--- config.mk ---
export PLATFORM = asap7
export DESIGN_NAME = load_store_unit
export DESIGN_NICKNAME = d
export VERILOG_FILES = /design/src/rtl/lsu_pkg.sv /design/src/rtl/lsu_lane_align.sv /design/src/rtl/load_store_unit.sv
export SDC_FILE = /design/constraint.sdc
export NUM_CORES = 1
export LEC_CHECK = 0
export ABC_AREA = 1
export BUFFER_PORTS_ARGS = -buffer_cell BUFx2_ASAP7_75t_R
export CORE_MARGIN = 1
export CORE_UTILIZATION = 31
export CORNER = TC
export CTS_CLUSTER_DIAMETER = 25
export CTS_CLUSTER_SIZE = 14
export DETAILED_ROUTE_END_ITERATION = 8
export PLACE_DENSITY = 0.6
export SLEW_MARGIN = 40
export SYNTH_ARGS = -nofsm -noshare
export SYNTH_HDL_FRONTEND = slang
export SYNTH_SLANG_ARGS = --single-unit
--- constraint.sdc ---
# times in ps, capacitances in fF
create_clock -name clk -period 390 [get_ports clk]
set_clock_uncertainty 10 [all_clocks]
set_input_delay 97.5 -clock clk [delete_from_list [all_inputs] [get_ports clk]]
set_output_delay 97.5 -clock clk [all_outputs]
set_load 2 [all_outputs]
--- src/rtl/lsu_pkg.sv ---
// Shared types and helpers for the load/store unit: access-size and FSM
// encodings, the pre-split byte-enable mask and the load merge/extend step.
package lsu_pkg;

    // Distance between the two word addresses of a split access
    localparam logic [31:0] WORD_STRIDE = 32'd4;

    // Encoding 2'b11 is not listed and behaves as a word access
    typedef enum logic [1:0] {
        MT_WORD = 2'b00,
        MT_BYTE = 2'b01,
        MT_HALF = 2'b10
    } mem_type_t;

    typedef enum logic [1:0] {
        ST_IDLE = 2'b00,
        ST_ACC0 = 2'b01,
        ST_ACC1 = 2'b10,
        ST_DONE = 2'b11
    } lsu_state_t;

    // Byte-enable mask across two consecutive words; the low nibble belongs to
    // the first word and the high nibble to the second word of a split access
    function automatic logic [7:0] be_mask8(input logic [1:0] mem_type,
                                            input logic [1:0] offset);
        logic [7:0] base;
        case (mem_type)
            MT_BYTE: base = 8'h01;
            MT_HALF: base = 8'h03;
            default: base = 8'h0F;
        endcase
        return base << offset;
    endfunction

    // Merge the two fetched words, move the addressed byte to lane 0 and
    // extend to 32 bits; zero_ext=1 selects zero extension
    function automatic logic [31:0] load_extend(input logic [31:0] high_word,
                                                input logic [31:0] low_word,
                                                input logic [1:0]  mem_type,
                                                input logic [1:0]  offset,
                                                input logic        zero_ext);
        logic [31:0] aligned;
        logic [31:0] result;
        aligned = 32'({high_word, low_word} >> {offset, 3'b000});
        case (mem_type)
            MT_BYTE: result = zero_ext ? {24'h0, aligned[7:0]}
                                       : {{24{aligned[7]}}, aligned[7:0]};
            MT_HALF: result = zero_ext ? {16'h0, aligned[15:0]}
                                       : {{16{aligned[15]}}, aligned[15:0]};
            default: result = aligned;
        endcase
        return result;
    endfunction

endpackage

--- src/rtl/lsu_lane_align.sv ---
// Combinational lane steering: byte enables and shifted store data for both
// words of an access, plus the flag saying the access spans two words.
module lsu_lane_align
    import lsu_pkg::*;
(
    input  logic [1:0]  mem_type,
    input  logic [1:0]  offset,
    input  logic [31:0] write_data,
    output logic [3:0]  be_lo,
    output logic [3:0]  be_hi,
    output logic [31:0] wdata_lo,
    output logic [31:0] wdata_hi,
    output logic        split
);

    logic [7:0]  mask;
    logic [63:0] shifted;
    logic        is_word;

    assign mask     = be_mask8(mem_type, offset);
    assign be_lo    = mask[3:0];
    assign be_hi    = mask[7:4];

    // Bytes shifted past lane 3 land in the second word's low lanes
    assign shifted  = {32'h0, write_data} << {offset, 3'b000};
    assign wdata_lo = shifted[31:0];
    assign wdata_hi = shifted[63:32];

    assign is_word  = (mem_type == MT_WORD) || (mem_type == 2'b11);
    assign split    = ((mem_type == MT_HALF) && (offset == 2'd3)) ||
                      (is_word && (offset != 2'd0));

endmodule

--- src/rtl/load_store_unit.sv ---
// Load/store unit: accepts one request at a time, issues one or two
// word-aligned bus transactions and returns the extended load result.
// Optional build macro LSU_MISALIGN_TRAP_EN: accesses that would need two
// words complete immediately with MisalignErr_o instead of being split.
module load_store_unit
    import lsu_pkg::*;
#(
    parameter int DATA_WIDTH = 32
) (
    input  logic                  clk,
    input  logic                  rst_n,
    input  logic                  ReqValid_i,
    output logic                  ReqReady_o,
    input  logic [DATA_WIDTH-1:0] Addr_i,
    input  logic [DATA_WIDTH-1:0] WriteData_i,
    input  logic                  MemWrite_i,
    input  logic [1:0]            MemType_i,
    input  logic                  MemSign_i,
    output logic                  RespValid_o,
    output logic [DATA_WIDTH-1:0] ReadData_o,
    output logic                  MisalignErr_o,
    output logic                  BusReq_o,
    input  logic                  BusAck_i,
    output logic [DATA_WIDTH-1:0] BusAddr_o,
    output logic                  BusWe_o,
    output logic [3:0]            BusBe_o,
    output logic [DATA_WIDTH-1:0] BusWData_o,
    input  logic [DATA_WIDTH-1:0] BusRData_i
);

`ifdef LSU_MISALIGN_TRAP_EN
    localparam bit TRAP_EN = 1'b1;
`else
    localparam bit TRAP_EN = 1'b0;
`endif

    lsu_state_t state, next_state;

    logic [3:0]            be_lo, be_hi;
    logic [DATA_WIDTH-1:0] wdata_lo, wdata_hi;
    logic                  split_in;
    logic                  take_trap;

    logic [1:0]            type_q;
    logic [1:0]            offset_q;
    logic                  zext_q;
    logic                  write_q;
    logic                  split_q;
    logic [3:0]            be_hi_q;
    logic [DATA_WIDTH-1:0] wdata_hi_q;
    logic [DATA_WIDTH-1:0] low_q;
    logic [DATA_WIDTH-1:0] read_data_q;

    logic                  bus_req;
    logic [DATA_WIDTH-1:0] bus_addr;
    logic                  bus_we;
    logic [3:0]            bus_be;
    logic [DATA_WIDTH-1:0] bus_wdata;

    lsu_lane_align u_lane_align (
        .mem_type   (MemType_i),
        .offset     (Addr_i[1:0]),
        .write_data (WriteData_i),
        .be_lo      (be_lo),
        .be_hi      (be_hi),
        .wdata_lo   (wdata_lo),
        .wdata_hi   (wdata_hi),
        .split      (split_in)
    );

    assign take_trap = TRAP_EN && split_in;

    // State register
    always_ff @(posedge clk or negedge rst_n) begin
        if (!rst_n) begin
            state <= ST_IDLE;
        end else begin
            state <= next_state;
        end
    end

    // Next-state selection; a trapped request skips the bus entirely
    always_comb begin
        next_state = state;
        case (state)
            ST_IDLE: begin
                if (ReqValid_i) begin
                    next_state = take_trap ? ST_DONE : ST_ACC0;
                end
            end
            ST_ACC0: begin
                if (BusAck_i) begin
                    next_state = split_q ? ST_ACC1 : ST_DONE;
                end
            end
            ST_ACC1: begin
                if (BusAck_i) begin
                    next_state = ST_DONE;
                end
            end
            default: next_state = ST_IDLE;
        endcase
    end

    // Request capture, registered bus outputs and load result update
    always_ff @(posedge clk or negedge rst_n) begin
        if (!rst_n) begin
            type_q      <= 2'b00;
            offset_q    <= 2'b00;
            zext_q      <= 1'b0;
            write_q     <= 1'b0;
            split_q     <= 1'b0;
            be_hi_q     <= 4'h0;
            wdata_hi_q  <= '0;
            low_q       <= '0;
            read_data_q <= '0;
            bus_req     <= 1'b0;
            bus_addr    <= '0;
            bus_we      <= 1'b0;
            bus_be      <= 4'h0;
            bus_wdata   <= '0;
        end else begin
            case (state)
                ST_IDLE: begin
                    if (ReqValid_i) begin
                        type_q     <= MemType_i;
                        offset_q   <= Addr_i[1:0];
                        zext_q     <= MemSign_i;
                        write_q    <= MemWrite_i;
                        split_q    <= split_in;
                        be_hi_q    <= be_hi;
                        wdata_hi_q <= wdata_hi;
                        if (!take_trap) begin
                            bus_req   <= 1'b1;
                            bus_addr  <= {Addr_i[DATA_WIDTH-1:2], 2'b00};
                            bus_we    <= MemWrite_i;
                            bus_be    <= be_lo;
                            bus_wdata <= wdata_lo;
                        end
                    end
                end
                ST_ACC0: begin
                    if (BusAck_i) begin
                        low_q <= BusRData_i;
                        if (split_q) begin
                            bus_addr  <= bus_addr + WORD_STRIDE;
                            bus_be    <= be_hi_q;
                            bus_wdata <= wdata_hi_q;
                        end else begin
                            bus_req <= 1'b0;
                            bus_we  <= 1'b0;
                            bus_be  <= 4'h0;
                            if (!write_q) begin
                                read_data_q <= load_extend('0, BusRData_i,
                                                           type_q, offset_q, zext_q);
                            end
                        end
                    end
                end
                ST_ACC1: begin
                    if (BusAck_i) begin
                        bus_req <= 1'b0;
                        bus_we  <= 1'b0;
                        bus_be  <= 4'h0;
                        if (!write_q) begin
                            read_data_q <= load_extend(BusRData_i, low_q,
                                                       type_q, offset_q, zext_q);
                        end
                    end
                end
                default: begin
                end
            endcase
        end
    end

`ifdef LSU_MISALIGN_TRAP_EN
    logic misalign_q;

    // Error flag accompanies the single DONE cycle of a trapped request
    always_ff @(posedge clk or negedge rst_n) begin
        if (!rst_n) begin
            misalign_q <= 1'b0;
        end else begin
            misalign_q <= (state == ST_IDLE) && ReqValid_i && take_trap;
        end
    end

    assign MisalignErr_o = misalign_q;
`else
    assign MisalignErr_o = 1'b0;
`endif

    assign ReqReady_o  = (state == ST_IDLE);
    assign RespValid_o = (state == ST_DONE);
    assign ReadData_o  = read_data_q;
    assign BusReq_o    = bus_req;
    assign BusAddr_o   = bus_addr;
    assign BusWe_o     = bus_we;
    assign BusBe_o     = bus_be;
    assign BusWData_o  = bus_wdata;

endmodule

==> results.py, run 1 <==
metrics = {
    "status": {
        "run_status": "complete, no violations",
    },
    "synthesis": {
        "synthCells": 1416,
        "syn_avg_cell_area_sq_um": 0.124,
        "synthFlopType": "DFFASRHQNx1",
        "yosys_warnings": 1,
        "synth.ff_latch_count": 167,
        "synth.top_cells.by_area": "DFFASRHQNx1, NOR2x1, NAND2x1, AO21x1, OAI21x1",
        "synth-async-reset-ratio": 1.00,
        "yosys.area.top_type": "DFFASRHQNx1",
        "seq_area_frac_synth": 0.361,
        "synthTopCellsByCount": "NOR2x1, INVx1, NAND2x1, DFFASRHQNx1, AO21x1",
        "unique_cell_type_count_in_the_yosys_netlist": 34,
        "synthesis.area_sq_um": 176,
        "synth.most_common_cell": "NOR2x1",
        "synth_top_area_share": 0.361,
    },
    "setup_path": {
        "worst-setup-path-type": "reg -> reg",
        "arrival_ps": 438,
        "critical_path_sink_type": "flop",
        "endpoint_required_time_on_the_critical_path_ps": 454,
        "highest_delay_cell_along_the_critical_path": "DFFASRHQNx1",
        "peak_per_stage_delay_on_the_critical_path_ps": 85,
        "crit_family": "simple AND/OR/NAND/NOR gates",
        "cp_num_buf_inv": 1,
        "worst_path_most_repeated_cell": "OAI21x1",
        "worstPathCellList": "BUFx10 > AND2x2 > NOR2x1 > NOR2x1 > OAI21x1 > NAND2x1 > OAI21x1 > OAI21x1",
        "critical_path_peak_fanout": 74,
        "critical_path.startpoint_type": "flop",
    },
    "cells_and_area": {
        "num_antenna_cells": 0,
        "final_layout_size_suffix_gt1_frac": 0.231,
        "layout.nets": 1860,
        "syn2layout_area_growth_pct": 18.0,
        "final.fill_count": 2761,
    },
    "detailed_routing": {
        "drc": 0,
        "m4_wirelength_um": 458,
        "first_iter_violations": 275,
        "num_vias": 13700,
        "m3WireLength_um": 2320,
        "via_per_inst": 7.04,
        "detail_route.wl_per_cell_um": 2.38,
        "m2_length_um": 1700,
        "totalWireLength_um": 4620,
        "ant_nets": 0,
        "detailedRoute.firstPassIterationCount": 4,
    },
    "cts": {
        "cts_resized": 0,
        "cts.htree.levels": 4,
        "clk_pin_slew_worst_paths_ps": 14,
        "root_buffer": "BUFx8",
        "cts_tree": "built",
        "ctsLongestPathBuffers": 2,
        "post-cts-setup-buffers": 0,
        "tritoncts_num_sinks": 167,
        "cts_hold_repair.buffers": 0,
        "insertion_delay_ps": 84,
        "cts_made_buffers": 17,
    },
    "sta": {
        "worst-slew-pin-transition_ps": 215,
        "max_slew_headroom": 0.327,
        "timing.final.crit_period_ps": 374,
        "finalCritPeriodShare": 0.959,
        "final_hold_vios": 0,
        "fin_setup_tns_ps": 0,
        "slew_violations": 0,
        "timing.fmax_ghz": 2.67,
        "report.final.setup_viol": 0,
        "unrepaired_setup_endpoints_after_global_routing": "no",
        "hold_slack_ps": 12.2,
    },
    "place": {
        "place_hpwl_um": 3520,
        "global_placement_routability_congestion": 0.561,
        "numPortBuffers": 205,
    },
    "global_routing": {
        "first_global_vias": 12500,
        "global_route.usage.total": 0.0849,
        "grt_first_pass_wirelength_um": 7030,
        "grt_max_degree": 75,
        "globalRouteOverflowTotal": 0,
    },
    "pwr": {
        "peak_supply_drop_mv": 5.78,
        "cellLeakagePower_nw": 137,
        "powerDensity_mw_per_mm2": 19100,
        "p_total_mw": 3.95,
    },
    "floorplanning": {
        "design.portCount": 209,
        "floorplan.rows": 87,
        "initial_utilization": 0.315,
        "fp.dieW_um": 25.8,
        "coreArea_sq_um": 558,
        "die-height_um": 25.8,
        "design.die.area_sq_um": 666,
    },
    "flow_run": {
        "cap_violations": 0,
    },
    "min_path": {
        "hold_path_class": "in -> async",
    },
}
per-stage QoR:
| step | setup WS (ps) | util | area, sq um | instances |
|---|---|---|---|---|
| 3_5_place_dp | 36.3 | 0.357 | 199 | 1911 |
| 3_3_place_gp | 45.4 | 0.357 | 199 | 1911 |
| 5_1_grt | 8.68 | 0.371 | 207 | 1941 |
| 2_1_floorplan | 89.2 | - | 183 | 1584 |
| 6_report | 15.9 | 0.371 | 207 | 1941 |
| 4_1_cts | 24.7 | 0.371 | 207 | 1941 |
cells in the final DEF, fill, tap and decap left out, types with 4 or more instances in the layout:
master / n
INVx1: 185
OR2x2: 17
AOI211x1: 8
NOR2x1: 195
NAND2x1: 179
AO32x1: 19
TIEHIx1: 167
AND2x2: 45
BUFx16f: 16
INVx2: 5
AND3x1: 37
AO22x1: 20
BUFx2: 204
DFFASRHQNx1: 167
NOR2x2: 7
AOI22x1: 24
AO21x1: 163
OAI22x1: 5
CKINVDCx6p67: 4
OR3x1: 4
OA21x2: 54
BUFx6f: 13
BUFx3: 23
AOI21x1: 62
OAI21x1: 116
cell families (layout without fill, tap and decap cells):
kind of cell           after synthesis  count (layout)  synth area share
buffers and inverters              282             465            0.0959
flip-flops                         167             167             0.361
XOR/XNOR                             2               2           0.00183
AND/OR/NAND/NOR                    487             487             0.246
other                                2             170          0.000498
AO/OA/AOI/OAI                      476             476             0.295
final timing paths:
kind | from | to | slack, ps | cells past startpoint
max | offset_q[0]$_DFFE_PN0P_ | ReadData_o[25]$_DFFE_PN0P_ | 16 | 8
min | rst_n | ReadData_o[19]$_DFFE_PN0P_ | 12 | 1
max reg2reg | offset_q[0]$_DFFE_PN0P_ | ReadData_o[25]$_DFFE_PN0P_ | 16 | 8
min reg2reg | ReadData_o[2]$_DFFE_PN0P_ | ReadData_o[2]$_DFFE_PN0P_ | 47 | 1
max in group asynchronous | rst_n | low_q[28]$_DFFE_PN0P_ | 249 | 2
min in group clk | Addr_i[28] | BusAddr_o[28]$_DFFE_PN0P_ | 24 | 3
metal layers:
layer / share of wire / global-route usage
M5: 0.031 / 0.0242
M4: 0.099 / 0.0341
M7: 0 / 0
M6: 0 / 0
M2: 0.37 / 0.183
M3: 0.50 / 0.172
sequential cells by signal, summed over array words and instances (netlist names):
signal,cells
type_q,2
state,2
low_q,32
BusBe_o,4
BusWe_o,1
wdata_hi_q,24
ReadData_o,32
offset_q,2
BusReq_o,1
zext_q,1
BusAddr_o,30
write_q,1
be_hi_q,3
BusWData_o,32
power by group:
group	switching [mW]	internal, mW
registers	0.203	0.821
clock network	0.250	0.322
logic	1.42	0.937
area by class of cell:
type                            count  area (sq um)  share of cell area
Clock inverter                     12          2.62              0.0127
Sequential cell                   167          63.3               0.306
Tap cell                          174          5.07              0.0245
Clock buffer                       18          5.51              0.0266
Tie cell                          170          7.44              0.0359
Inverter                          192          8.56              0.0413
Multi-Input combinational cell    965          95.3               0.460
Timing Repair Buffer              243          19.3              0.0932
No activity file was read; power rests on OpenSTA's default activity.
==> run 2: changes to the inputs <==
CORE_UTILIZATION = 51   (was 31)
PLACE_DENSITY = 0.83   (was 0.6)
==> run 2 against run 1 <==
Against the previous run: combinational power is essentially flat; flip-flop and latch count is the same; routed wire length is 12% lower; largest power group unchanged.
==> results.py, run 2 (same netlist as run 1, synthesis figures left out) <==
metrics = {
    "detailed_routing": {
        "first_iter_violations": 285,
        "detail_route.wl_per_cell_um": 2.14,
        "ant_nets": 0,
        "totalWireLength_um": 4070,
        "detailedRoute.firstPassIterationCount": 4,
        "num_vias": 13700,
        "drc": 0,
        "m2_length_um": 1290,
        "m3WireLength_um": 2100,
        "via_per_inst": 7.19,
        "m4_wirelength_um": 505,
    },
    "global_routing": {
        "grt_first_pass_wirelength_um": 6320,
        "global_route.usage.total": 0.116,
        "m3_usage": 0.243,
        "gr-max-usage-layer": "M2",
        "first_global_vias": 12500,
        "globalRouteOverflowTotal": 0,
        "grt_m2_usage": 0.247,
        "grt_max_degree": 75,
        "grt_util_m4": 0.0353,
    },
    "cells_and_area": {
        "final_cell_count_no_fill": 1903,
        "final_layout_size_suffix_gt1_frac": 0.232,
        "mostFrequentLayoutCell": "BUFx2",
        "layout.nets": 1858,
        "layout.core_utilization": 0.599,
        "syn2layout_area_growth_pct": 16.0,
        "num_antenna_cells": 0,
        "mostFrequentLayoutCells": "BUFx2, NOR2x1, INVx1, NAND2x1",
        "finalInstanceArea_sq_um": 204,
        "final.fill_count": 1782,
    },
    "cts": {
        "post-cts-setup-buffers": 0,
        "clk_pin_slew_worst_paths_ps": 19,
        "cts.htree.levels": 4,
        "cts_tree": "built",
        "cts_made_buffers": 17,
        "tritoncts_num_sinks": 167,
        "insertion_delay_ps": 88,
        "root_buffer": "BUFx4",
        "ctsLongestPathBuffers": 2,
    },
    "floorplanning": {
        "die-height_um": 20.6,
        "initial_utilization": 0.516,
        "floorplan.rows": 68,
        "fp.dieW_um": 20.6,
        "design.portCount": 209,
        "design.die.area_sq_um": 422,
        "coreArea_sq_um": 340,
    },
    "setup_path": {
        "crit_family": "flip-flops",
        "worst_r2r_path_depth": 10,
        "timing.critical_path.from": "state[0]$_DFFE_PN0P_",
        "worst-setup-path-type": "reg -> reg",
        "cp_num_buf_inv": 3,
        "worstPathCellList": "INVx5 > NAND2x2 > NOR2x2 > INVx2 > NAND2x2 > NOR2x2 > BUFx6f > OAI21x1 > NOR2x1 > AO21x1",
        "endpoint_required_time_on_the_critical_path_ps": 447,
        "peak_per_stage_delay_on_the_critical_path_ps": 91,
        "critical_path.startpoint_type": "flop",
        "highest_delay_cell_along_the_critical_path": "DFFASRHQNx1",
        "arrival_ps": 441,
        "cp_depth": 10,
        "r2r-start": "state[0]$_DFFE_PN0P_",
        "critical_path_sink_type": "flop",
        "critical_path_peak_fanout": 55,
    },
    "place": {
        "placed_area_sq_um": 197,
        "global_placement_routability_congestion": 0.619,
        "numPortBuffers": 205,
        "place.detailed.instances": 1868,
        "place_hpwl_um": 3080,
        "preCtsSetupSlack_ps": 13.2,
    },
    "sta": {
        "hold_slack_ps": 17.3,
        "fin_ws_ps": 6.57,
        "worst-slew-pin-transition_ps": 179,
        "final_hold_vios": 0,
        "fin_setup_tns_ps": 0,
        "finalCritPeriodShare": 0.983,
        "unrepaired_setup_endpoints_after_global_routing": "no",
        "max_slew_headroom": 0.441,
        "slew_violations": 0,
        "report.final.setup_viol": 0,
        "timing.final.crit_period_ps": 383,
        "timing.fmax_ghz": 2.61,
    },
    "pwr": {
        "p_total_mw": 3.79,
        "powerDensity_mw_per_mm2": 18600,
        "cellLeakagePower_nw": 133,
        "peak_supply_drop_mv": 7.98,
    },
    "min_path": {
        "hold_path_class": "in -> async",
    },
    "flow_run": {
        "cap_violations": 0,
    },
    "status": {
        "run_status": "complete, no violations",
    },
}
## run 2: changes by cell type in the layout (fill, tap and decap cells not counted), moves of 2 or more
cell,before,now
BUFx10,3,17
BUFx16f,16,1
BUFx2,204,208
BUFx3,23,18
BUFx4,0,2
CKINVDCx6p67,4,1
INVx3,3,1
INVx5,1,5
INVx6,3,1
## run 2: final cells by class
| class | instances | area (sq um) | area share |
|---|---|---|---|
| Multi-Input combinational cell | 965 | 95.4 | 0.468 |
| Sequential cell | 167 | 63.3 | 0.311 |
| Timing Repair Buffer | 241 | 19.4 | 0.0955 |
| Inverter | 192 | 8.56 | 0.0420 |
| Tie cell | 170 | 7.44 | 0.0365 |
| Tap cell | 136 | 3.97 | 0.0195 |
| Clock buffer | 22 | 3.94 | 0.0193 |
| Clock inverter | 10 | 1.69 | 0.00830 |
## run 2: worst paths after layout
kind                                              end  slack (ps)
max                         BusAddr_o[12]$_DFFE_PN0P_           7
min                        BusWData_o[10]$_DFFE_PN0P_          17
max reg2reg                 BusAddr_o[12]$_DFFE_PN0P_           7
min reg2reg                 ReadData_o[4]$_DFFE_PN0P_          48
max in group asynchronous        low_q[5]$_DFFE_PN0P_         247
min in group clk            BusAddr_o[30]$_DFFE_PN0P_          20
## run 2: worst reg2reg max path: stages, from the launching register on
cell and delay, ps:
DFFASRHQNx1 91, INVx5 23, NAND2x2 28, NOR2x2 20, INVx2 14, NAND2x2 11
NOR2x2 14, BUFx6f 38, OAI21x1 80, NOR2x1 16, AO21x1 18
## run 2: report_power, final
group	leakage (nW)	switching, mW	total (mW)	internal [mW]
clock	7.04	0.213	0.433	0.220
combinational	98.4	1.41	2.33	0.924
sequential	28.0	0.202	1.02	0.818
## run 2: timing repair
item                                   in CTS  in global routing
endpoints found under the hold margin       0                  9
setup endpoints to repair                   0                 16
hold buffers                                0                  1
resized for setup                           0                  1
## run 2: per-layer routing
metal	share of wire	vias up
M1	-	5102
M2	0.32	7408
M3	0.52	1042
M4	0.12	137
M5	0.044	0
M6	0	0
M7	0	-
==> run 3: changes to the inputs <==
BUFFER_PORTS_ARGS = unset   (was -buffer_cell BUFx2_ASAP7_75t_R)
DONT_BUFFER_PORTS = 1   (was unset)
PLACE_DENSITY = 0.78   (was 0.83)
==> run 3 against run 2 <==
Against the previous run: combinational power down 6%; final cell count down 7.6%; via count down 3.1%; fmax up 4.4%; utilization down 3.0 points; sequential share of layout area up 1.6 points; highest routed layer unchanged.
==> results.py, run 3 (same netlist as run 1, synthesis figures left out) <==
metrics = {
    "cts": {
        "cts_hold_repair.buffers": 35,
        "post-cts-setup-buffers": 0,
        "cts_tree": "built",
        "clk_pin_slew_worst_paths_ps": 21,
        "root_buffer": "BUFx4",
        "cts_made_buffers": 17,
        "ctsLongestPathBuffers": 2,
        "insertion_delay_ps": 91,
        "tritoncts_num_sinks": 167,
        "cts.htree.levels": 4,
    },
    "pwr": {
        "p_sw_mw": 1.80,
        "combPwrFrac": 0.596,
        "power_switching_share": 0.490,
        "internal_power_mw": 1.87,
        "cellLeakagePower_nw": 123,
        "seq_power_share": 0.279,
        "power.share.clock": 0.125,
        "p_total_mw": 3.67,
        "powerDensity_mw_per_mm2": 18900,
        "peak_supply_drop_mv": 8.79,
    },
    "floorplanning": {
        "coreArea_sq_um": 340,
        "floorplan.rows": 68,
        "initial_utilization": 0.516,
        "fp.dieW_um": 20.6,
        "design.portCount": 209,
        "die-height_um": 20.6,
        "design.die.area_sq_um": 422,
    },
    "sta": {
        "timing.final.crit_period_ps": 367,
        "worst-slew-pin-transition_ps": 202,
        "timing.fmax_ghz": 2.72,
        "finalCritPeriodShare": 0.941,
        "final_hold_vios": 0,
        "max_slew_headroom": 0.368,
        "fin_ws_ps": 22.8,
        "slew_violations": 0,
        "report.final.setup_viol": 0,
        "fin_setup_tns_ps": 0,
        "unrepaired_setup_endpoints_after_global_routing": "no",
    },
    "cells_and_area": {
        "mostFrequentLayoutCell": "NOR2x1",
        "mostFrequentLayoutCells": "NOR2x1, INVx1, NAND2x1, DFFASRHQNx1, TIEHIx1",
        "num_antenna_cells": 0,
        "syn2layout_area_growth_pct": 10.2,
        "layout.nets": 1713,
        "final_layout_size_suffix_gt1_frac": 0.163,
    },
    "setup_path": {
        "r2r-start": "state[0]$_DFFE_PN0P_",
        "setup.reg_to_reg.worst_slack_ps": 23,
        "critical_path.startpoint_type": "flop",
        "critical_path.reg2reg.endpoint": "BusAddr_o[10]$_DFFE_PN0P_",
        "peak_per_stage_delay_on_the_critical_path_ps": 86,
        "worst_r2r_path_depth": 6,
        "endpoint_required_time_on_the_critical_path_ps": 449,
        "arrival_ps": 426,
        "critical_path_sink_type": "flop",
        "worst-setup-path-type": "reg -> reg",
        "critical_path_peak_fanout": 45,
        "timing.critical_path.to": "BusAddr_o[10]$_DFFE_PN0P_",
        "highest_delay_cell_along_the_critical_path": "DFFASRHQNx1",
        "timing.critical_path.from": "state[0]$_DFFE_PN0P_",
        "worstPathCellList": "INVx5 > NAND2x2 > BUFx3 > NOR2x1 > AOI21x1 > OA21x2",
    },
    "detailed_routing": {
        "num_vias": 13300,
        "m4_wirelength_um": 504,
        "m2_length_um": 1370,
        "ant_nets": 0,
        "top_signal_layer_used": "M5",
        "first_iter_violations": 231,
        "m3WireLength_um": 2160,
        "via_per_inst": 7.54,
        "drc": 0,
        "detail_route.wl_per_cell_um": 2.38,
        "totalWireLength_um": 4190,
        "detailedRoute.firstPassIterationCount": 4,
    },
    "min_path": {
        "hold_path_class": "in -> async",
    },
    "place": {
        "global_placement_routability_congestion": 0.603,
        "preCtsSetupSlack_ps": 21.0,
        "numPortBuffers": 0,
        "place_hpwl_um": 2930,
    },
    "flow_run": {
        "cap_violations": 0,
    },
    "global_routing": {
        "global_route.usage.total": 0.117,
        "grt_first_pass_wirelength_um": 6300,
        "grt_max_degree": 168,
        "globalRouteOverflowTotal": 0,
        "first_global_vias": 11700,
    },
    "status": {
        "run_status": "complete, no violations",
    },
}
-- run 3: critical path: cells and delay by family, from the launching register on --
kind,cells,cell delay (ps)
DFF,1,86
buffers and inverters,2,87
AOI/OAI and AO/OA,2,49
and+or+nand+nor,2,72
-- run 3: power by group through the flow --
stage,combinational [mW],sequential (mW),clock [mW]
4_1_cts,2.16,1.02,0.459
3_3_place_gp,2.12,1.03,0
2_1_floorplan,2.03,0.994,0
5_1_grt,2.28,1.04,0.475
3_5_place_dp,2.14,1.03,0
6_report,2.19,1.02,0.458
-- run 3: through the flow --
step	cells	hold slack, ps	area (sq um)	utilization
after floorplan	1584	44.8	183	-
after CTS	1726	0.0130	190	0.560
after global placement	1659	47.2	182	0.535
after global routing	1758	-0.198	194	0.569
after detailed placement	1659	47.1	182	0.535
final	1758	6.61	194	0.569
-- run 3: how the worst min path moves through the flow --
| stage | startpoint | end | slack (ps) |
|---|---|---|---|
| after floorplan | ReadData_o[2]$_DFFE_PN0P_ | ReadData_o[2]$_DFFE_PN0P_ | 45 |
| after global placement | ReadData_o[2]$_DFFE_PN0P_ | ReadData_o[2]$_DFFE_PN0P_ | 47 |
| after detailed placement | ReadData_o[4]$_DFFE_PN0P_ | ReadData_o[4]$_DFFE_PN0P_ | 47 |
| after CTS | BusRData_i[9] | low_q[9]$_DFFE_PN0P_ | 0.01 |
| after global routing | Addr_i[0] | wdata_hi_q[21]$_DFFE_PN0P_ | -0.2 |
| final | rst_n | BusWData_o[10]$_DFFE_PN0P_ | 7 |
-- run 3: final cells by class --
cell class | instances | area, sq um
timing repair buffer | 96 | 8.98
clock buffer | 21 | 3.99
tap | 136 | 3.97
multi-input combinational | 965 | 95.3
tie | 170 | 7.44
clock inverter | 11 | 1.94
sequential | 167 | 63.3
inverter | 192 | 8.56
fill | 1789 | 147
-- run 3: metal layers --
| metal | vias up | track usage |
|---|---|---|
| M1 | 4812 | - |
| M2 | 7298 | 0.245 |
| M3 | 994 | 0.244 |
| M4 | 156 | 0.0471 |
| M5 | 0 | 0.0341 |
| M6 | 0 | 0 |
| M7 | - | 0 |
